This run uses the ASAP7 PDK with modified .lib files. The gates' delay, capacitance and power values were changed, so the results differ from those of the original ASAP7. The other PDK files (.lef, .gds, wire RC) are unchanged.

--- src/rtl/comparator_pkg.sv ---
// Shared definitions for the serial magnitude comparator: FSM state encoding
// and the digit-count / digit-index-width derivation.
package comparator_pkg;

  typedef enum logic [1:0] {
    IDLE = 2'd0,
    BUSY = 2'd1,
    DONE = 2'd2
  } state_e;

  // Number of DIGIT-bit slices in a WIDTH-bit operand.
  function automatic int calc_ndig(input int width, input int digit);
    return width / digit;
  endfunction

  // Bits needed to hold a digit index 0..NDIG-1 (never narrower than 1 bit).
  function automatic int calc_idx_w(input int width, input int digit);
    int n;
    n = width / digit;
    return (n > 1) ? $clog2(n) : 1;
  endfunction

endpackage

--- src/rtl/serial_comparator_digit.sv ---
// Combinational compare of one DIGIT-bit slice, both slices taken as unsigned.
module digit_compare #(
  parameter int W = 1
) (
  input  logic [W-1:0] a_i,
  input  logic [W-1:0] b_i,
  output logic         eq_o,
  output logic         gt_o
);

  // Slice ordering: equality and strict greater-than of A over B.
  always_comb begin
    eq_o = (a_i == b_i);
    gt_o = (a_i > b_i);
  end

endmodule

--- src/rtl/serial_comparator.sv ---
// Digit-serial magnitude comparator. Latches two operands on start, walks
// the digits MSB slice first and stops at the first differing slice.
//
// state | meaning
// IDLE  | waiting for start_i, result flags hold the last outcome
// BUSY  | comparing the slice selected by idx_q
// DONE  | one-cycle done_o pulse, fresh result flags valid
import comparator_pkg::*;

module serial_comparator #(
  parameter int WIDTH = 10,
  parameter int DIGIT = 1
) (
  input  logic             clk_i,
  input  logic             rst_i,
  input  logic             start_i,
  input  logic             signed_i,
  input  logic [WIDTH-1:0] a_i,
  input  logic [WIDTH-1:0] b_i,
  output logic             busy_o,
  output logic             done_o,
  output logic             equal_o,
  output logic             greater_o,
  output logic             lesser_o
);

  localparam int NDIG  = calc_ndig(WIDTH, DIGIT);
  localparam int IW    = calc_idx_w(WIDTH, DIGIT);
  localparam int NSLOT = 2 ** IW;

  localparam logic [IW-1:0]    IDX_TOP  = IW'(NDIG - 1);
  localparam logic [WIDTH-1:0] MSB_MASK = {1'b1, {(WIDTH-1){1'b0}}};

  if (WIDTH < 2 || DIGIT < 1 || (WIDTH % DIGIT) != 0) begin : g_bad_params
    $error("serial_comparator: WIDTH must be >= 2 and a multiple of DIGIT");
  end

  state_e           state_q;
  logic [WIDTH-1:0] a_q;
  logic [WIDTH-1:0] b_q;
  logic [IW-1:0]    idx_q;
  logic             busy_q;
  logic             done_q;
  logic             eq_q;
  logic             gt_q;
  logic             lt_q;

  // Operands viewed as an array of slices; slots past NDIG exist only so the
  // index width matches the array exactly and read as zero.
  logic [DIGIT-1:0] a_dig [NSLOT];
  logic [DIGIT-1:0] b_dig [NSLOT];
  logic [DIGIT-1:0] a_sl;
  logic [DIGIT-1:0] b_sl;
  logic             dig_eq;
  logic             dig_gt;

  for (genvar s = 0; s < NSLOT; s++) begin : g_slot
    if (s < NDIG) begin : g_used
      assign a_dig[s] = a_q[s*DIGIT +: DIGIT];
      assign b_dig[s] = b_q[s*DIGIT +: DIGIT];
    end else begin : g_pad
      assign a_dig[s] = '0;
      assign b_dig[s] = '0;
    end
  end

  // Select the slice under examination.
  always_comb begin
    a_sl = a_dig[idx_q];
    b_sl = b_dig[idx_q];
  end

  digit_compare #(
    .W (DIGIT)
  ) u_digit_compare (
    .a_i  (a_sl),
    .b_i  (b_sl),
    .eq_o (dig_eq),
    .gt_o (dig_gt)
  );

  // Sequencing FSM with registered status and result flags. Signed operands
  // get their MSB flipped at capture, which maps two's-complement order onto
  // unsigned order so the slice walk is mode-agnostic.
  always_ff @(posedge clk_i) begin
    if (rst_i) begin
      state_q <= IDLE;
      a_q     <= '0;
      b_q     <= '0;
      idx_q   <= '0;
      busy_q  <= 1'b0;
      done_q  <= 1'b0;
      eq_q    <= 1'b0;
      gt_q    <= 1'b0;
      lt_q    <= 1'b0;
    end else begin
      case (state_q)
        IDLE: begin
          done_q <= 1'b0;
          if (start_i) begin
            a_q     <= signed_i ? (a_i ^ MSB_MASK) : a_i;
            b_q     <= signed_i ? (b_i ^ MSB_MASK) : b_i;
            idx_q   <= IDX_TOP;
            busy_q  <= 1'b1;
            state_q <= BUSY;
          end
        end
        BUSY: begin
          if (!dig_eq) begin
            eq_q    <= 1'b0;
            gt_q    <= dig_gt;
            lt_q    <= !dig_gt;
            done_q  <= 1'b1;
            state_q <= DONE;
          end else if (idx_q == '0) begin
            eq_q    <= 1'b1;
            gt_q    <= 1'b0;
            lt_q    <= 1'b0;
            done_q  <= 1'b1;
            state_q <= DONE;
          end else begin
            idx_q <= idx_q - IW'(1);
          end
        end
        DONE: begin
          busy_q  <= 1'b0;
          done_q  <= 1'b0;
          state_q <= IDLE;
        end
        default: begin
          busy_q  <= 1'b0;
          done_q  <= 1'b0;
          state_q <= IDLE;
        end
      endcase
    end
  end

  assign busy_o    = busy_q;
  assign done_o    = done_q;
  assign equal_o   = eq_q;
  assign greater_o = gt_q;
  assign lesser_o  = lt_q;

endmodule

--- config.mk ---
export PLATFORM = asap7
export DESIGN_NAME = serial_comparator
export DESIGN_NICKNAME = d
export VERILOG_FILES = /design/src/rtl/comparator_pkg.sv /design/src/rtl/serial_comparator_digit.sv /design/src/rtl/serial_comparator.sv
export SDC_FILE = /design/constraint.sdc
export NUM_CORES = 1
export LEC_CHECK = 0
export BC_NLDM_LIB_FILES = /design/modified/asap7sc7p5t_AO_RVT_FF_nldm_211120.lib /design/modified/asap7sc7p5t_INVBUF_RVT_FF_nldm_220122.lib /design/modified/asap7sc7p5t_OA_RVT_FF_nldm_211120.lib /design/modified/asap7sc7p5t_SIMPLE_RVT_FF_nldm_211120.lib /design/modified/asap7sc7p5t_SEQ_RVT_FF_nldm_220123.lib
export BUFFER_PORTS_ARGS = -buffer_cell BUFx2_ASAP7_75t_R
export CAP_MARGIN = 20
export CORE_MARGIN = 1
export CORE_UTILIZATION = 30
export CORNER = BC
export CTS_CLUSTER_SIZE = 10
export DETAILED_ROUTE_END_ITERATION = 6
export PLACE_DENSITY = 0.53
export SETUP_SLACK_MARGIN = 20.0
export SLEW_MARGIN = 15
export SYNTH_ARGS = -nofsm -noshare
export SYNTH_HDL_FRONTEND = slang
export SYNTH_SLANG_ARGS = --single-unit
--- constraint.sdc ---
# times in ps, capacitances in fF
create_clock -name clk_i -period 323 [get_ports clk_i]
set_input_delay 32.3 -clock clk_i [delete_from_list [all_inputs] [get_ports clk_i]]
set_output_delay 32.3 -clock clk_i [all_outputs]
set_load 3 [all_outputs]
--- asap7_excerpts/config.mk ---
# Excerpt of asap7/config.mk
# A value set with ?= is a default, which the design's own settings replace.
export DONT_USE_CELLS          = *x1p*_ASAP7* *xp*_ASAP7*
export DONT_USE_CELLS          += SDF* ICG*
export PLACE_DENSITY ?= 0.60
export MIN_ROUTING_LAYER       ?= M2
export MIN_CLK_ROUTING_LAYER   ?= M4
export MAX_ROUTING_LAYER       ?= M7
--- asap7_excerpts/tech.lef ---
# Excerpt of asap7/lef/asap7_tech_1x_201209.lef
LAYER M2
  TYPE ROUTING ;
  DIRECTION HORIZONTAL ;
  WIDTH 0.018 ;
  PITCH 0.045 0.036 ;
END M2
LAYER M3
  TYPE ROUTING ;
  DIRECTION VERTICAL ;
  PITCH 0.036 ;
  WIDTH 0.018 ;
END M3
LAYER M4
  TYPE ROUTING ;
  DIRECTION HORIZONTAL ;
  PITCH 0.048 ;
  WIDTH 0.024 ;
END M4
LAYER M5
  TYPE ROUTING ;
  DIRECTION VERTICAL ;
  PITCH 0.048 ;
  WIDTH 0.024 ;
END M5
LAYER M6
  TYPE ROUTING ;
  DIRECTION HORIZONTAL ;
  PITCH 0.064 ;
  WIDTH 0.032 ;
END M6
LAYER M7
  TYPE ROUTING ;
  DIRECTION VERTICAL ;
  PITCH 0.064 ;
  WIDTH 0.032 ;
  TYPE ROUTING ;
  DIRECTION VERTICAL ;
END M7
# Excerpt of asap7/lef/asap7sc7p5t_28_R_1x_220121a.lef
SITE asap7sc7p5t
  CLASS CORE ;
  SIZE 0.054 BY 0.270 ;
END asap7sc7p5t
--- asap7_excerpts/setRC.tcl ---
# Excerpt of asap7/setRC.tcl
# Resistance in kohm and capacitance in fF, per um of wire. Final timing uses extracted values instead.
set_layer_rc -layer M2 -resistance 4.62311E-02 -capacitance 1.84542E-01
set_layer_rc -layer M3 -resistance 3.63251E-02 -capacitance 1.53955E-01
set_layer_rc -layer M4 -resistance 2.03083E-02 -capacitance 1.89434E-01
set_layer_rc -layer M5 -resistance 1.93005E-02 -capacitance 1.71593E-01
set_layer_rc -layer M6 -resistance 1.18619E-02 -capacitance 1.76146E-01
set_layer_rc -layer M7 -resistance 1.25311E-02 -capacitance 1.47030E-01
set_wire_rc -signal -resistance 3.23151E-02 -capacitance 1.73323E-01
set_wire_rc -clock -resistance 5.13971E-02 -capacitance 1.44549E-01
--- asap7_excerpts/modified/cells.lib ---
/* modified .lib (not the original values) */
/* An excerpt, not the whole library; the values are the modified ones that the flow read. It holds,
   for a selection of cell families, the type with the most instances after synthesis of run 1. Some
   cells of the worst setup path after synthesis of run 1 are included. Delay tables are given for
   some arcs of that path, cut to the rows and columns near its slews and loads. Of an arc's
   conditions, only those that set its delay on the path are kept. Further tables are examples, with
   their first few index points only. All files have the units and conditions of the first. Other
   cells, attributes and tables are omitted. */
/* /design/modified/asap7sc7p5t_AO_RVT_FF_nldm_211120.lib (modified) */
library (asap7sc7p5t_AO_RVT_FF_nldm_211120) {
  delay_model : table_lookup;
  capacitive_load_unit (1,ff);
  leakage_power_unit : "1pW";
  time_unit : "1ps";
  voltage_unit : "1V";
  nom_voltage : 0.77;
  lu_table_template (delay_template_7x7_x1) {
    variable_1 : input_net_transition;
    variable_2 : total_output_net_capacitance;
  }
  cell (AO21x1_ASAP7_75t_R) {
    area : 0.08748;
    leakage_power () {
      value : 141.066;
    }
    pin (Y) {
      direction : output;
      function : "(A1 * A2) + (B)";
      timing () {
        related_pin : "B";
        timing_sense : positive_unate;
        timing_type : combinational;
        when : "(!A1 * A2)";
        cell_fall (delay_template_7x7_x1) {
          index_1 ("5, 10, 20");
          index_2 ("0.72, 1.44");
          values ( \
            "15.2856, 17.5123", \
            "16.4227, 18.6511", \
            "18.5531, 20.8036" \
          );
        }
      }
    }
    pin (A1) {
      direction : input;
      capacitance : 0.558007;
      rise_capacitance : 0.558007;
      fall_capacitance : 0.550437;
    }
    pin (A2) {
      direction : input;
      capacitance : 0.570756;
      rise_capacitance : 0.570756;
      fall_capacitance : 0.570601;
    }
    pin (B) {
      direction : input;
      capacitance : 0.571017;
      rise_capacitance : 0.564136;
      fall_capacitance : 0.571017;
    }
  }
  cell (AOI21x1_ASAP7_75t_R) {
    area : 0.11664;
    pin (Y) {
      direction : output;
      function : "(!A1 * !B) + (!A2 * !B)";
      timing () {
        related_pin : "A2";
        timing_sense : negative_unate;
        timing_type : combinational;
        cell_fall (delay_template_7x7_x1) {
          index_1 ("20, 40, 80");
          index_2 ("0.72, 1.44, 2.88");
          values ( \
            "8.42214, 10.2478, 13.5741", \
            "10.2282, 12.5268, 16.3943", \
            "12.4242, 15.3875, 20.3431" \
          );
        }
      }
    }
    pin (A1) {
      direction : input;
      capacitance : 1.11581;
      rise_capacitance : 1.10095;
      fall_capacitance : 1.11581;
    }
    pin (A2) {
      direction : input;
      capacitance : 0.980793;
      rise_capacitance : 0.979956;
      fall_capacitance : 0.980793;
    }
    pin (B) {
      direction : input;
      capacitance : 1.11746;
      rise_capacitance : 1.11746;
      fall_capacitance : 1.11522;
    }
  }
}
/* /design/modified/asap7sc7p5t_INVBUF_RVT_FF_nldm_220122.lib (modified) */
library (asap7sc7p5t_INVBUF_RVT_FF_nldm_211120) {
  lu_table_template (delay_template_7x7_x1) {
    variable_1 : input_net_transition;
    variable_2 : total_output_net_capacitance;
  }
  cell (BUFx2_ASAP7_75t_R) {
    area : 0.0729;
    leakage_power () {
      value : 91.3275;
    }
    pin (Y) {
      direction : output;
      function : "A";
    }
    pin (A) {
      direction : input;
      capacitance : 0.530879;
      rise_capacitance : 0.530879;
      fall_capacitance : 0.53057;
    }
  }
  cell (BUFx6f_ASAP7_75t_R) {
    area : 0.1458;
    pin (Y) {
      direction : output;
      function : "A";
      timing () {
        related_pin : "A";
        timing_sense : positive_unate;
        timing_type : combinational;
        cell_fall (delay_template_7x7_x1) {
          index_1 ("20, 40");
          index_2 ("2.88, 5.76, 11.52, 23.04");
          values ( \
            "23.0168, 25.3186, 29.113, 35.9022", \
            "29.1966, 31.626, 35.5964, 42.532" \
          );
        }
      }
    }
    pin (A) {
      direction : input;
      capacitance : 1.22651;
      rise_capacitance : 1.22651;
      fall_capacitance : 1.22325;
    }
  }
  cell (INVx1_ASAP7_75t_R) {
    area : 0.04374;
    leakage_power () {
      value : 38.8133;
    }
    pin (Y) {
      direction : output;
      function : "!A";
      timing () {
        related_pin : "A";
        timing_sense : negative_unate;
        timing_type : combinational;
        cell_rise (delay_template_7x7_x1) {
          index_1 ("5, 10, 20");
          index_2 ("0.72, 1.44, 2.88");
          values ( \
            "6.94988, 9.59248, 14.7671", \
            "8.92764, 11.8428, 16.9941", \
            "11.7266, 15.5987, 21.7003" \
          );
        }
      }
    }
    pin (A) {
      direction : input;
      capacitance : 0.670042;
      rise_capacitance : 0.670004;
      fall_capacitance : 0.670042;
    }
  }
}
/* /design/modified/asap7sc7p5t_OA_RVT_FF_nldm_211120.lib (modified) */
library (asap7sc7p5t_OA_RVT_FF_nldm_211120) {
  lu_table_template (delay_template_7x7_x1) {
    variable_1 : input_net_transition;
    variable_2 : total_output_net_capacitance;
  }
  power_lut_template (power_template_7x7_x1) {
    variable_1 : input_transition_time;
    variable_2 : total_output_net_capacitance;
  }
  cell (OA211x2_ASAP7_75t_R) {
    area : 0.11664;
    leakage_power () {
      value : 116.462;
    }
    pin (Y) {
      direction : output;
      function : "(A1 * B * C) + (A2 * B * C)";
      internal_power () {
        related_pin : "C";
        when : "(!A1 * A2 * B)";
        rise_power (power_template_7x7_x1) {
          index_1 ("5, 10, 20");
          index_2 ("1.44, 2.88, 5.76");
          values ( \
            "0.125773, 0.129061, 0.134122", \
            "0.124607, 0.127783, 0.132888", \
            "0.123159, 0.125843, 0.127408" \
          );
        }
      }
    }
    pin (A1) {
      direction : input;
      capacitance : 0.535754;
      rise_capacitance : 0.531273;
      fall_capacitance : 0.535754;
    }
    pin (A2) {
      direction : input;
      capacitance : 0.564715;
      rise_capacitance : 0.564366;
      fall_capacitance : 0.564715;
    }
    pin (B) {
      direction : input;
      capacitance : 0.432647;
      rise_capacitance : 0.432647;
      fall_capacitance : 0.425988;
    }
    pin (C) {
      direction : input;
      capacitance : 0.442788;
      rise_capacitance : 0.442788;
      fall_capacitance : 0.434751;
    }
  }
  cell (OA31x2_ASAP7_75t_R) {
    area : 0.2187;
    pin (Y) {
      direction : output;
      function : "(A1 * B1) + (A2 * B1) + (A3 * B1)";
      timing () {
        related_pin : "A2";
        timing_sense : positive_unate;
        timing_type : combinational;
        cell_rise (delay_template_7x7_x1) {
          index_1 ("5, 10, 20, 40");
          index_2 ("1.44, 2.88");
          values ( \
            "14.8054, 16.8806", \
            "15.7755, 17.8601", \
            "18.0248, 20.083", \
            "21.7814, 23.8772" \
          );
        }
      }
    }
    pin (A1) {
      direction : input;
      capacitance : 0.96709;
      rise_capacitance : 0.949144;
      fall_capacitance : 0.96709;
    }
    pin (A2) {
      direction : input;
      capacitance : 0.971354;
      rise_capacitance : 0.955601;
      fall_capacitance : 0.971354;
    }
    pin (A3) {
      direction : input;
      capacitance : 1.1471;
      rise_capacitance : 1.1471;
      fall_capacitance : 1.14553;
    }
    pin (B1) {
      direction : input;
      capacitance : 0.550602;
      rise_capacitance : 0.550602;
      fall_capacitance : 0.543154;
    }
  }
}
/* /design/modified/asap7sc7p5t_SIMPLE_RVT_FF_nldm_211120.lib (modified) */
library (asap7sc7p5t_SIMPLE_RVT_FF_nldm_250407) {
  lu_table_template (delay_template_7x7) {
    variable_1 : input_net_transition;
    variable_2 : total_output_net_capacitance;
  }
  power_lut_template (power_template_7x7) {
    variable_1 : input_transition_time;
    variable_2 : total_output_net_capacitance;
  }
  cell (AND2x2_ASAP7_75t_R) {
    area : 0.08748;
    cell_leakage_power : 104.184;
    leakage_power () {
      value : 104.184;
    }
    pin (Y) {
      direction : output;
      function : "(A * B)";
    }
    pin (A) {
      direction : input;
      capacitance : 0.576838;
      rise_capacitance : 0.576838;
      fall_capacitance : 0.565321;
    }
    pin (B) {
      direction : input;
      capacitance : 0.588551;
      rise_capacitance : 0.587662;
      fall_capacitance : 0.588551;
    }
  }
  cell (AND3x4_ASAP7_75t_R) {
    area : 0.20412;
    pin (Y) {
      direction : output;
      function : "(A * B * C)";
      timing () {
        related_pin : "A";
        timing_sense : positive_unate;
        timing_type : combinational;
        cell_rise (delay_template_7x7) {
          index_1 ("10, 20, 40");
          index_2 ("2.88, 5.76");
          values ( \
            "27.981, 32.0535", \
            "31.8006, 35.8565", \
            "37.3247, 41.4671" \
          );
        }
      }
    }
    pin (A) {
      direction : input;
      capacitance : 1.10697;
      rise_capacitance : 1.10489;
      fall_capacitance : 1.10697;
    }
    pin (B) {
      direction : input;
      capacitance : 1.06152;
      rise_capacitance : 1.06152;
      fall_capacitance : 1.0286;
    }
    pin (C) {
      direction : input;
      capacitance : 1.09771;
      rise_capacitance : 1.09771;
      fall_capacitance : 1.06366;
    }
  }
  cell (NAND2x1_ASAP7_75t_R) {
    area : 0.08748;
    cell_leakage_power : 82.5158;
    leakage_power () {
      value : 82.5158;
    }
    pin (Y) {
      direction : output;
      function : "(!A) + (!B)";
      timing () {
        related_pin : "A";
        timing_sense : negative_unate;
        timing_type : combinational;
        cell_rise (delay_template_7x7) {
          index_1 ("5, 10, 20");
          index_2 ("0.72, 1.44");
          values ( \
            "10.2365, 12.8795", \
            "12.4001, 15.0588", \
            "16.2285, 19.392" \
          );
        }
      }
      internal_power () {
        related_pin : "B";
        rise_power (power_template_7x7) {
          index_1 ("5, 10");
          index_2 ("0.72, 1.44, 2.88");
          values ( \
            "0.137266, 0.150076, 0.161797", \
            "0.125194, 0.136309, 0.149236" \
          );
        }
      }
    }
    pin (A) {
      direction : input;
      capacitance : 0.798445;
      rise_capacitance : 0.798445;
      fall_capacitance : 0.773529;
    }
    pin (B) {
      direction : input;
      capacitance : 0.799607;
      rise_capacitance : 0.798416;
      fall_capacitance : 0.799607;
    }
  }
  cell (NOR2x1_ASAP7_75t_R) {
    area : 0.08748;
    cell_leakage_power : 41.2856;
    leakage_power () {
      value : 41.2856;
    }
    pin (Y) {
      direction : output;
      function : "(!A * !B)";
      timing () {
        related_pin : "A";
        timing_sense : negative_unate;
        timing_type : combinational;
        cell_rise (delay_template_7x7) {
          index_1 ("5, 10, 20");
          index_2 ("0.72, 1.44");
          values ( \
            "9.33562, 11.9348", \
            "11.0125, 13.6947", \
            "13.1729, 16.3707" \
          );
        }
      }
    }
    pin (A) {
      direction : input;
      capacitance : 1.02407;
      rise_capacitance : 0.989585;
      fall_capacitance : 1.02407;
    }
    pin (B) {
      direction : input;
      capacitance : 1.03794;
      rise_capacitance : 1.03794;
      fall_capacitance : 1.0361;
    }
  }
  cell (OR2x2_ASAP7_75t_R) {
    area : 0.08748;
    cell_leakage_power : 137.771;
    leakage_power () {
      value : 137.771;
    }
    pin (Y) {
      direction : output;
      function : "(A) + (B)";
      timing () {
        related_pin : "A";
        timing_sense : positive_unate;
        timing_type : combinational;
        cell_rise (delay_template_7x7) {
          index_1 ("5, 10");
          index_2 ("1.44, 2.88, 5.76");
          values ( \
            "14.4265, 16.8054, 20.999", \
            "16.0028, 18.3755, 22.5769" \
          );
        }
      }
    }
    pin (A) {
      direction : input;
      capacitance : 0.574119;
      rise_capacitance : 0.561511;
      fall_capacitance : 0.574119;
    }
    pin (B) {
      direction : input;
      capacitance : 0.572042;
      rise_capacitance : 0.572042;
      fall_capacitance : 0.571471;
    }
  }
  cell (XOR2x2_ASAP7_75t_R) {
    area : 0.16038;
    cell_leakage_power : 247.62;
    leakage_power () {
      value : 247.62;
    }
    pin (Y) {
      direction : output;
      function : "(A * !B) + (!A * B)";
      timing () {
        related_pin : "B";
        timing_sense : non_unate;
        timing_type : combinational;
        cell_rise (delay_template_7x7) {
          index_1 ("5, 10, 20");
          index_2 ("5.76, 11.52, 23.04");
          values ( \
            "30.2378, 38.1117, 53.1722", \
            "31.8372, 39.7142, 54.7795", \
            "34.7382, 42.6108, 57.6753" \
          );
        }
      }
    }
    pin (A) {
      direction : input;
      capacitance : 0.776744;
      rise_capacitance : 0.716601;
      fall_capacitance : 0.776744;
    }
    pin (B) {
      direction : input;
      capacitance : 0.843757;
      rise_capacitance : 0.843757;
      fall_capacitance : 0.838656;
    }
  }
}
/* /design/modified/asap7sc7p5t_SEQ_RVT_FF_nldm_220123.lib (modified) */
library (asap7sc7p5t_SEQ_RVT_FF_nldm_220123) {
  lu_table_template (delay_template_7x7) {
    variable_1 : input_net_transition;
    variable_2 : total_output_net_capacitance;
  }
  power_lut_template (passive_power_template_7x1) {
    variable_1 : input_transition_time;
  }
  cell (DFFHQNx1_ASAP7_75t_R) {
    area : 0.2916;
    leakage_power () {
      value : 132.614;
    }
    pin (QN) {
      direction : output;
      function : "IQN";
      timing () {
        related_pin : "CLK";
        timing_sense : non_unate;
        timing_type : rising_edge;
        cell_fall (delay_template_7x7) {
          index_1 ("5, 10");
          index_2 ("1.44, 2.88, 5.76");
          values ( \
            "39.3679, 45.7221, 55.4681", \
            "41.0488, 47.4045, 57.1494" \
          );
        }
      }
    }
    pin (CLK) {
      direction : input;
      capacitance : 0.563771;
      rise_capacitance : 0.558845;
      fall_capacitance : 0.563771;
      internal_power () {
        when : "(!D * !QN)";
        fall_power (passive_power_template_7x1) {
          index_1 ("5, 10, 20");
          values ( \
            "0.496358, 0.492351, 0.488785" \
          );
        }
      }
    }
    pin (D) {
      direction : input;
      capacitance : 0.671058;
      rise_capacitance : 0.671058;
      fall_capacitance : 0.668796;
    }
    ff (IQN,IQNN) {
      clocked_on : "CLK";
      next_state : "!D";
    }
  }
}
The following results are with the modified .lib, not the original.
Cells and area after synthesis of run 1, for the excerpt's cell types
{"cell_type": "DFFHQNx1", "count": 31, "area_um2": 9.040}
{"cell_type": "OA211x2", "count": 26, "area_um2": 3.033}
{"cell_type": "NAND2x1", "count": 24, "area_um2": 2.100}
{"cell_type": "INVx1", "count": 16, "area_um2": 0.700}
{"cell_type": "AND2x2", "count": 7, "area_um2": 0.612}
{"cell_type": "AO21x1", "count": 6, "area_um2": 0.525}
{"cell_type": "OR2x2", "count": 6, "area_um2": 0.525}
{"cell_type": "BUFx2", "count": 6, "area_um2": 0.437}
{"cell_type": "AOI21x1", "count": 4, "area_um2": 0.467}
{"cell_type": "NOR2x1", "count": 4, "area_um2": 0.350}
{"cell_type": "XOR2x2", "count": 2, "area_um2": 0.321}
{"cell_type": "BUFx6f", "count": 2, "area_um2": 0.292}
{"cell_type": "OA31x2", "count": 1, "area_um2": 0.219}
{"cell_type": "AND3x4", "count": 1, "area_um2": 0.204}
{"cell_type": "other types (16)", "count": 28, "area_um2": 3.558}
{"cell_type": "all cells", "count": 164, "area_um2": 22.380}

Worst setup path after synthesis of run 1, arc by arc
Ideal clock, no wire load.
{"block": "synth_launch", "path_type": "register -> register", "launch_clock_arrival_ps": 0.0}
{"cell_type": "DFFHQNx1", "arc": "CLK->QN", "edges": "rise->fall", "in_slew_ps": 0.0, "fanout": 5, "output_load_fF": 4.21, "cell_delay_ps": 48.6, "out_arrival_ps": 48.6}
{"cell_type": "BUFx6f", "arc": "A->Y", "edges": "fall->fall", "in_slew_ps": 34.1, "fanout": 10, "output_load_fF": 7.10, "cell_delay_ps": 30.7, "out_arrival_ps": 79.2}
{"cell_type": "AND2x4", "arc": "A->Y", "edges": "fall->fall", "in_slew_ps": 14.5, "fanout": 1, "output_load_fF": 0.57, "cell_delay_ps": 21.6, "out_arrival_ps": 100.9}
{"cell_type": "AO21x1", "arc": "B->Y", "edges": "fall->fall", "in_slew_ps": 6.4, "fanout": 1, "output_load_fF": 0.88, "cell_delay_ps": 16.1, "out_arrival_ps": 116.9}
{"cell_type": "AOI221x1", "arc": "B1->Y", "edges": "fall->rise", "in_slew_ps": 8.7, "fanout": 1, "output_load_fF": 0.98, "cell_delay_ps": 11.6, "out_arrival_ps": 128.6}
{"cell_type": "AOI21x1", "arc": "A2->Y", "edges": "rise->fall", "in_slew_ps": 20.7, "fanout": 3, "output_load_fF": 2.31, "cell_delay_ps": 12.3, "out_arrival_ps": 140.9}
{"cell_type": "XOR2x2", "arc": "B->Y", "edges": "fall->rise", "in_slew_ps": 16.9, "fanout": 8, "output_load_fF": 7.08, "cell_delay_ps": 35.6, "out_arrival_ps": 176.6}
{"cell_type": "AND3x4", "arc": "A->Y", "edges": "rise->rise", "in_slew_ps": 24.8, "fanout": 2, "output_load_fF": 1.82, "cell_delay_ps": 31.6, "out_arrival_ps": 208.2}
{"cell_type": "OA31x2", "arc": "A2->Y", "edges": "rise->rise", "in_slew_ps": 12.3, "fanout": 1, "output_load_fF": 0.67, "cell_delay_ps": 15.2, "out_arrival_ps": 223.4}
{"block": "synth_capture", "t_arrival_ps": 223.4, "t_required_ps": 306.5, "setup_slack_ps": 83.2}

The following results are with the modified .lib, not the original.
==> results of run 1 <==
-- power breakdown --
| group | switching, W | total, W | leakage, nW | internal, W |
|---|---|---|---|---|
| Sequential | 0.0000159 | 0.000134 | 4.40 | 0.000118 |
| Clock | 0.0000532 | 0.0000710 | 0.424 | 0.0000179 |
| Combinational | 0.0000736 | 0.000128 | 13.3 | 0.0000539 |
-- state kept, by name, summed over array words and instances (netlist names) --
name and cells:
a_q 10, b_q 10, busy_o 1, done_o 1
equal_o 1, greater_o 1, idx_q 4, lesser_o 1
state_q 2
-- synth_stat cells --
cell,n
XOR2x2,2
AO33x2,1
AO221x2,1
AND3x4,1
BUFx4f,1
OA31x2,1
AOI211x1,4
OA21x2,1
OR2x2,6
OR3x1,1
OAI21x1,2
INVx1,16
BUFx2,6
AO32x1,1
OA211x2,26
OAI22x1,1
AND3x1,5
INVx2,1
NAND2x1,24
AND2x2,7
DFFHQNx1,31
AND2x4,4
AOI221x1,1
OR4x1,2
BUFx6f,2
AOI21x1,4
AO21x2,1
AO21x1,6
NOR2x1,4
XNOR2x2,1
-- through the flow --
stage	instance area [um^2]	utilization	total power, W	hold slack [ps]	cells
finish	27.7	0.385	0.000333	9.97	274
detailed placement	25.7	0.358	0.000263	39.3	248
global route	27.7	0.385	0.000348	5.24	274
floorplan	22.4	-	0.000246	26.9	164
global placement	25.7	0.358	0.000264	39.3	248
CTS	27.7	0.385	0.000336	8.46	274
-- worst min-delay path, stage by stage --
cell,delay [ps]
BUFx2,14
XOR2x2,17
OA211x2,16
-- final cells by class --
cell class / instances / area [um^2]
clock inverter: 1 / 0.0729
clock buffer: 6 / 0.510
timing repair buffer: 50 / 3.75
tap: 62 / 1.81
inverter: 17 / 0.758
sequential: 31 / 9.04
multi-input combinational: 107 / 11.7
fill: 372 / 44.2
-- metal layers --
layer  vias up  part of all wire  global-route usage
M6           0                 0                   0
M5           0             0.051              0.0229
M1         662                 -                   -
M3          64              0.46              0.0963
M7           -                 0                   0
M4          20             0.056              0.0220
M2         843              0.42              0.0990
-- kinds of logic after synthesis --
| logic type | Yosys count |
|---|---|
| simple gates | 54 |
| xor+xnor | 3 |
| buf+inv | 26 |
| compound gates | 50 |
| flops | 31 |
-- repair_timing --
item / CTS / global route
endpoints found under the setup margin: 0 / 0
hold buffers: 19 / 0
hold endpoints to repair: 20 / 0
-- worst max-delay path by stage --
stage,to,slack [ps],startpoint,depth (start not counted)
final,idx_q[2],43,idx_q[0],7
after global routing,idx_q[2],33,idx_q[0],7
after CTS,idx_q[2],43,idx_q[0],7
after detailed placement,idx_q[2],43,idx_q[0],7
after global placement,idx_q[2],45,idx_q[0],7
after floorplan,idx_q[2],83,idx_q[0],8
==> impl_metrics.tcl, run 1 <==
set metrics [dict create \
    synth_top_area_share 0.404 \
    crit_family "flip-flops" \
    synth_compound_area_frac 0.275 \
    r2r_start "idx_q[0]" \
    final_nets 236 \
    cpPeakStageDelay_ps 81 \
    hold_depth 3 \
    synth_area_um2 22.4 \
    layout_commonest_cell "BUFx2" \
    route.detailed.drc 0 \
    core_area_um2 71.9 \
    die_width_um 10.6 \
    tns_ps 0 \
    htreeDepth 2 \
    vdd.ir_drop.worst_mv 1.82 \
    hold_viol_final 0 \
    wl_m4_um 23 \
    dp_hpwl_um 305 \
    ant_nets 0 \
    worst_path_max_delay_cell "DFFHQNx1" \
    yosysWarnings 1 \
    r2r_end "idx_q[2]" \
    numCtsBuffers 5 \
    max_clock_freq_mhz 3570 \
    die_h_um 10.6 \
    num_vias 1589 \
    hold_end "a_q[9]" \
    syn_inst 164 \
    wl_per_cell_um 1.51 \
    m2_length_um 175 \
    vias_per_cell 5.80 \
    setup_viol 0 \
    synth_comb_area_leader "compound AO/OA/AOI/OAI gates" \
    finalCritPeriodShare 0.867 \
    yosysSeqAreaShare 0.404 \
    skew_ps 4.02 \
    slew_headroom 0.625 \
    grt_pass1_wl_um 696 \
    period_minus_slack_ps 280 \
    worstPathArrival_ps 325 \
    synthTopCellsByArea "DFFHQNx1 (40%), OA211x2 (14%), NAND2x1 (9.4%), AOI211x1 (3.1%), INVx1 (3.1%)" \
    grt_max_degree 21 \
    critPathBufInv 1 \
    syn-num-nets 188 \
    post_cts_resize_count 0 \
    rsz0062_at_grt "false" \
    clkLatencyLatePin_ps 54 \
    clockBufferDepth 2 \
    io-pin-count 29 \
    port_buffers 28 \
    dp_slack_ps 43.4 \
    wl_m3_um 192 \
    synth_simple_gate_area_frac 0.228 \
    r2r_slack_ps 43 \
    avgSynthCellArea_um2 0.136 \
    mostFrequentLayoutCells "BUFx2 (52), DFFHQNx1 (31), OA211x2 (26)" \
    critPathCaptureType "flop" \
    power_density_nw_per_um2 12000 \
    synthAdderAreaFrac 0 \
    cts_setup_buffers 0 \
    cts_tree "built" \
    path_clk_slew_ps 32 \
    crit_path_start_kind "flop" \
    dr.first_iter.drc_count 27 \
    row_count 31 \
    reg2regPathDepth 7 \
    p_leak_nw 18.1 \
    path_cells "INVx2 -> OA211x2 -> OR3x1 -> AOI21x1 -> XOR2x2 -> AND3x4 -> OA31x2" \
    min-delay-start "a_i[9]" \
    hp-class "primary input to flop" \
    global_route.overflow_total 0 \
    maxCapViolCount 0 \
    start_util 0.311 \
    worstPathMaxFanout 14 \
    cts_sinks 31 \
    synth_top_area_cell "DFFHQNx1" \
    cts_root_buf "BUFx2" \
    ys_ff_latch 31 \
    wl_um 413 \
    cp.required_ps 369 \
    outcome "finished clean" \
    track_usage 0.0490 \
    grt_pass1_vias 1589 \
    die_area_um2 113 \
    drive_above_1_share 0.519 \
    syn_to_final_growth_pct 23.6 \
    crit_type "flop to flop" \
    diodes 0 \
    setup_slack_ps 43.1 \
    gp_congestion 0.515 \
    synth_cell_type_count 30 \
    first_pass_iters 3 \
    synth-xor-area-share 0.0215 \
    maxSlewViolCount 0 \
    worstMarginPinSlew_ps 120 \
]
(Power assumes the default switching activity.)
==> inputs of run 2 (changes only) <==
--- a/config.mk
+++ b/config.mk
@@ -17,3 +17,2 @@
 export SETUP_SLACK_MARGIN = 20.0
-export SLEW_MARGIN = 15
 export SYNTH_ARGS = -nofsm -noshare
==> constraint.sdc (replaced) <==
# times in ps, capacitances in fF
create_clock -name clk_i -period 323 [get_ports clk_i]
set_input_delay 16.15 -clock clk_i [delete_from_list [all_inputs] [get_ports clk_i]]
set_output_delay 16.15 -clock clk_i [all_outputs]
set_load 3 [all_outputs]
The following results are with the modified .lib, not the original.
==> impl_metrics.tcl, run 2 (synthesized netlist as in run 1, its figures left out) <==
set metrics [dict create \
    syn_to_final_growth_pct 32.1 \
    cpPeakStageDelay_ps 80 \
    hold_end "a_q[0]" \
    r2r_end "idx_q[2]" \
    post_cts_resize_count 0 \
    cts_tree "built" \
    die_h_um 10.6 \
    internal-power_w 0.000195 \
    track_usage 0.0508 \
    worst_path_max_delay_cell "DFFHQNx1" \
    max_clock_freq_mhz 3540 \
    power_frac_clock 0.215 \
    wl_m4_um 25 \
    cts_setup_buffers 0 \
    final_core_util 0.411 \
    final_nets 261 \
    cts_root_buf "BUFx2" \
    hp-class "primary input to flop" \
    power_w 0.000340 \
    top_regs "a_q: 10 flops, b_q: 10 flops, idx_q: 4 flops" \
    seq_power_share 0.395 \
    place_area_um2 25.7 \
    row_count 31 \
    clkLatencyLatePin_ps 54 \
    fin_area_um2 29.6 \
    reg2regPathDepth 7 \
    grt_max_degree 21 \
    hold_depth 4 \
    path_clk_slew_ps 33 \
    power_density_nw_per_um2 11500 \
    num_vias 1706 \
    m2_length_um 180 \
    worstPathMaxFanout 14 \
    dp_hpwl_um 305 \
    rsz0062_at_grt "false" \
    crit_type "flop to flop" \
    vias_per_cell 5.69 \
    hold_viol_final 0 \
    ant_nets 0 \
    grt_pass1_vias 1650 \
    period_minus_slack_ps 282 \
    start_util 0.311 \
    r2r_slack_ps 41 \
    core_area_um2 71.9 \
    fillCellCount 387 \
    multiInputGateArea_um2 11.7 \
    mostFrequentLayoutCells "BUFx2 (77), DFFHQNx1 (31), OA211x2 (26)" \
    maxCapViolCount 0 \
    maxSlewViolCount 0 \
    die_width_um 10.6 \
    diodes 0 \
    r2r_start "idx_q[0]" \
    path_cells "INVx2 -> OA211x2 -> OR3x1 -> AOI21x1 -> XOR2x2 -> AND3x4 -> OA31x2" \
    register_area_um2 9.04 \
    wl_m3_um 213 \
    switching_power_w 0.000145 \
    crit_path_start_kind "flop" \
    cp.required_ps 369 \
    numCtsBuffers 5 \
    wl_um 439 \
    setup_viol 0 \
    layout_commonest_cell "BUFx2" \
    min-delay-start "a_i[0]" \
    vdd.ir_drop.worst_mv 2.24 \
    wl_per_cell_um 1.46 \
    p_leak_nw 19.3 \
    p_comb_frac 0.390 \
    outcome "finished clean" \
    global_route.overflow_total 0 \
    skew_ps 4.22 \
    slew_headroom 0.618 \
    cts_sinks 31 \
    clockBufferDepth 2 \
    drive_above_1_share 0.571 \
    first_pass_iters 4 \
    grt_pass1_wl_um 721 \
    finalCritPeriodShare 0.874 \
    die_area_um2 113 \
    route.detailed.drc 0 \
    io-pin-count 29 \
    port_buffers 28 \
    gp_congestion 0.520 \
    worstPathArrival_ps 328 \
    critPathCaptureType "flop" \
    tns_ps 0 \
    worstMarginPinSlew_ps 122 \
    dr.first_iter.drc_count 18 \
    htreeDepth 2 \
    switching_share 0.426 \
]
[run 2: metal layers]
metal	track usage	up-vias	share of wire
M1	-	713	-
M2	0.105	916	0.41
M3	0.100	58	0.49
M4	0.0213	19	0.057
M5	0.0218	0	0.046
M6	0	0	0
M7	0	-	0
[run 2: power groups by stage]
| stage | Sequential [W] | Combinational, W | Clock [W] |
|---|---|---|---|
| after floorplan | 0.000133 | 0.000113 | 0 |
| after global placement | 0.000138 | 0.000125 | 0 |
| after detailed placement | 0.000138 | 0.000125 | 0 |
| after CTS | 0.000134 | 0.000133 | 0.0000738 |
| after global routing | 0.000136 | 0.000140 | 0.0000782 |
| final | 0.000134 | 0.000133 | 0.0000729 |
[run 2: what timing repair did]
item,4_1_cts,5_1_grt
setup endpoints to repair,0,0
hold buffers,43,1
hold endpoints to repair,25,1
[run 2: cell type report]
type	instances	share of cell area
timing repair buffer	75	0.188
inverter	17	0.0257
tap	62	0.0612
sequential	31	0.306
clock inverter	1	0.00247
multi-input combinational	107	0.397
clock buffer	7	0.0192
[run 2: how the worst max path moves through the flow]
stage          cells past startpoint     start        to
2_1_floorplan                      8  idx_q[0]  idx_q[2]
3_3_place_gp                       7  idx_q[0]  idx_q[2]
3_5_place_dp                       7  idx_q[0]  idx_q[2]
4_1_cts                            7  idx_q[0]  idx_q[2]
5_1_grt                            7  idx_q[0]  idx_q[2]
6_report                           7  idx_q[0]  idx_q[2]
[run 2: through the flow]
stage          hold slack [ps]  setup WS (ps)  cells
2_1_floorplan             10.8           83.2    164
3_3_place_gp              37.1           44.5    248
3_5_place_dp              37.1           42.8    248
4_1_cts                   1.68           43.4    299
5_1_grt                   8.49           32.5    300
6_report                  11.7           40.6    300
[run 2: critical path, delay by kind of cell, from the launching register on]
kind / cells / cell delay [ps]
xor+xnor: 1 / 38
buf+inv: 1 / 35
simple gates: 2 / 55
compound gates: 3 / 60
flops: 1 / 80
==> inputs of run 3 (changes only) <==
ABC_CLOCK_PERIOD_IN_PS = 230   (was default)
PLACE_DENSITY = 0.54   (was 0.53)
clock period = 230 ps   (was 323 ps; I/O delays follow)
The following results are with the modified .lib, not the original.
==> impl_metrics.tcl, run 3 (synthesized netlist as in run 1, its figures left out) <==
set metrics [dict create \
    outcome "complete, but fails checks" \
    violations "setup timing" \
    maxSlewViolCount 0 \
    crit_type "flop to flop" \
    num_vias 1780 \
    worstMarginPinSlew_ps 79.9 \
    clockBufferDepth 2 \
    vias_per_cell 5.65 \
    clkLatencyLatePin_ps 56 \
    first_pass_iters 2 \
    wl_um 436 \
    vdd.ir_drop.worst_mv 3.38 \
    grt_pass1_vias 1757 \
    dp_hpwl_um 309 \
    layout_commonest_cell "BUFx2" \
    start_util 0.311 \
    power_density_nw_per_um2 16200 \
    switching_share 0.436 \
    dr.first_iter.drc_count 28 \
    fin_area_um2 31.1 \
    drive_above_1_share 0.605 \
    max_clock_freq_mhz 4130 \
    p_comb_frac 0.431 \
    seq_power_share 0.364 \
    cp.required_ps 278 \
    core_area_um2 71.9 \
    io-pin-count 29 \
    route.detailed.drc 0 \
    maxCapViolCount 0 \
    path_clk_slew_ps 36 \
    p_leak_nw 21.2 \
    hp-class "primary input to flop" \
    finalCritPeriodShare 1.05 \
    worstPathMaxFanout 8 \
    crit_path_start_kind "flop" \
    top_regs "a_q: 10 flops, b_q: 10 flops, idx_q: 4 flops" \
    skew_ps 5.62 \
    diodes 0 \
    numCtsBuffers 5 \
    die_area_um2 113 \
    multiInputGateArea_um2 11.8 \
    period_minus_slack_ps 242 \
    internal-power_w 0.000285 \
    global_route.overflow_total 0 \
    grt_pass1_wl_um 735 \
    timing.hold.ws_ps 5.11 \
    track_usage 0.0516 \
    hold_viol_final 0 \
    wl_per_cell_um 1.38 \
    mostFrequentLayoutCells "BUFx2 (77), DFFHQNx1 (29), OA211x2 (26)" \
    power_frac_clock 0.205 \
    slew_headroom 0.750 \
    setup_viol 6 \
    gp_congestion 0.503 \
    die_width_um 10.6 \
    cts_root_buf "BUFx2" \
    place_area_um2 26.8 \
    register_area_um2 9.07 \
    fillCellCount 406 \
    final_nets 276 \
    cts_tree "built" \
    die_h_um 10.6 \
    critPathCaptureType "flop" \
    worstPathArrival_ps 290 \
    htreeDepth 2 \
    switching_power_w 0.000220 \
    row_count 31 \
    syn_to_final_growth_pct 39.0 \
    grt_max_degree 35 \
    setup_slack_ps -12.2 \
    cts_sinks 31 \
    port_buffers 28 \
    rsz0062_at_grt "true" \
    ant_nets 0 \
]
[run 3: cell types whose count changed in the layout (fill, tap and decap cells not counted), moves of 2 or more]
| cell | change |
|---|---|
| BUFx3 | +11 |
| BUFx6f | +3 |
| BUFx4 | -2 |
| DFFHQNx1 | -2 |
| DFFHQNx2 | +2 |
| INVx3 | +2 |
[run 3: worst max-delay path: stages, from the launching register on]
cell	delay, ps
DFFHQNx2	55
BUFx6f	25
AND2x2	22
AO21x1	16
AO221x2	24
OAI21x1	9
XOR2x2	35
AND3x4	32
OA31x2	15
[run 3: through the flow]
step	power (W)	setup TNS [ps]	setup WS [ps]	instances	utilization
2_1_floorplan	0.000344	-12.2	-8.61	164	-
3_3_place_gp	0.000387	-58.7	-15.8	260	0.373
3_5_place_dp	0.000387	-71.8	-18.3	260	0.373
4_1_cts	0.000507	-39.9	-12.3	315	0.432
5_1_grt	0.000526	-94.7	-18.9	315	0.433
6_report	0.000505	-40.3	-12.2	315	0.433
[run 3: path summary, 6_finish.rpt]
check	start	endpoint	slack (ps)	cells past startpoint
worst min-delay path	b_i[6]	b_q[6]	5	4
worst max-delay path	idx_q[0]	idx_q[2]	-12	8
worst max register to register	idx_q[0]	idx_q[2]	-12	8
worst min register to register	equal_o	equal_o	41	1
[run 3: power groups by stage]
stage	Combinational, W	Clock [W]	Sequential (W)
after floorplan	0.000158	0	0.000187
after global placement	0.000196	0	0.000192
after detailed placement	0.000196	0	0.000191
after CTS	0.000218	0.000105	0.000184
after global routing	0.000229	0.000111	0.000186
final	0.000218	0.000103	0.000184
[run 3: routing by layer]
layer	wire (um)	vias to the layer above	track usage	part of all wire
M1	-	743	-	-
M2	180	954	0.109	0.41
M3	203	59	0.0977	0.47
M4	28	24	0.0195	0.064
M5	23	0	0.0270	0.053
M6	0	0	0	0
M7	0	-	0	0
[run 3: timing repair]
action                                  CTS  global route
setup buffers                             3             0
endpoints found under the setup margin   10            10
hold buffers                             44             0
gates resized for setup                   6             1
pin swaps                                 1             0
cloned                                    0             0
hold endpoints to repair                 25             0
[run 3: final cells by class]
class	instances	area share
inverters	17	0.0244
clock buffers	5	0.0117
repair buffers	90	0.228
well taps	62	0.0581
flip-flops and latches	31	0.292
multi-input cells	107	0.379
clock inverters	3	0.00703
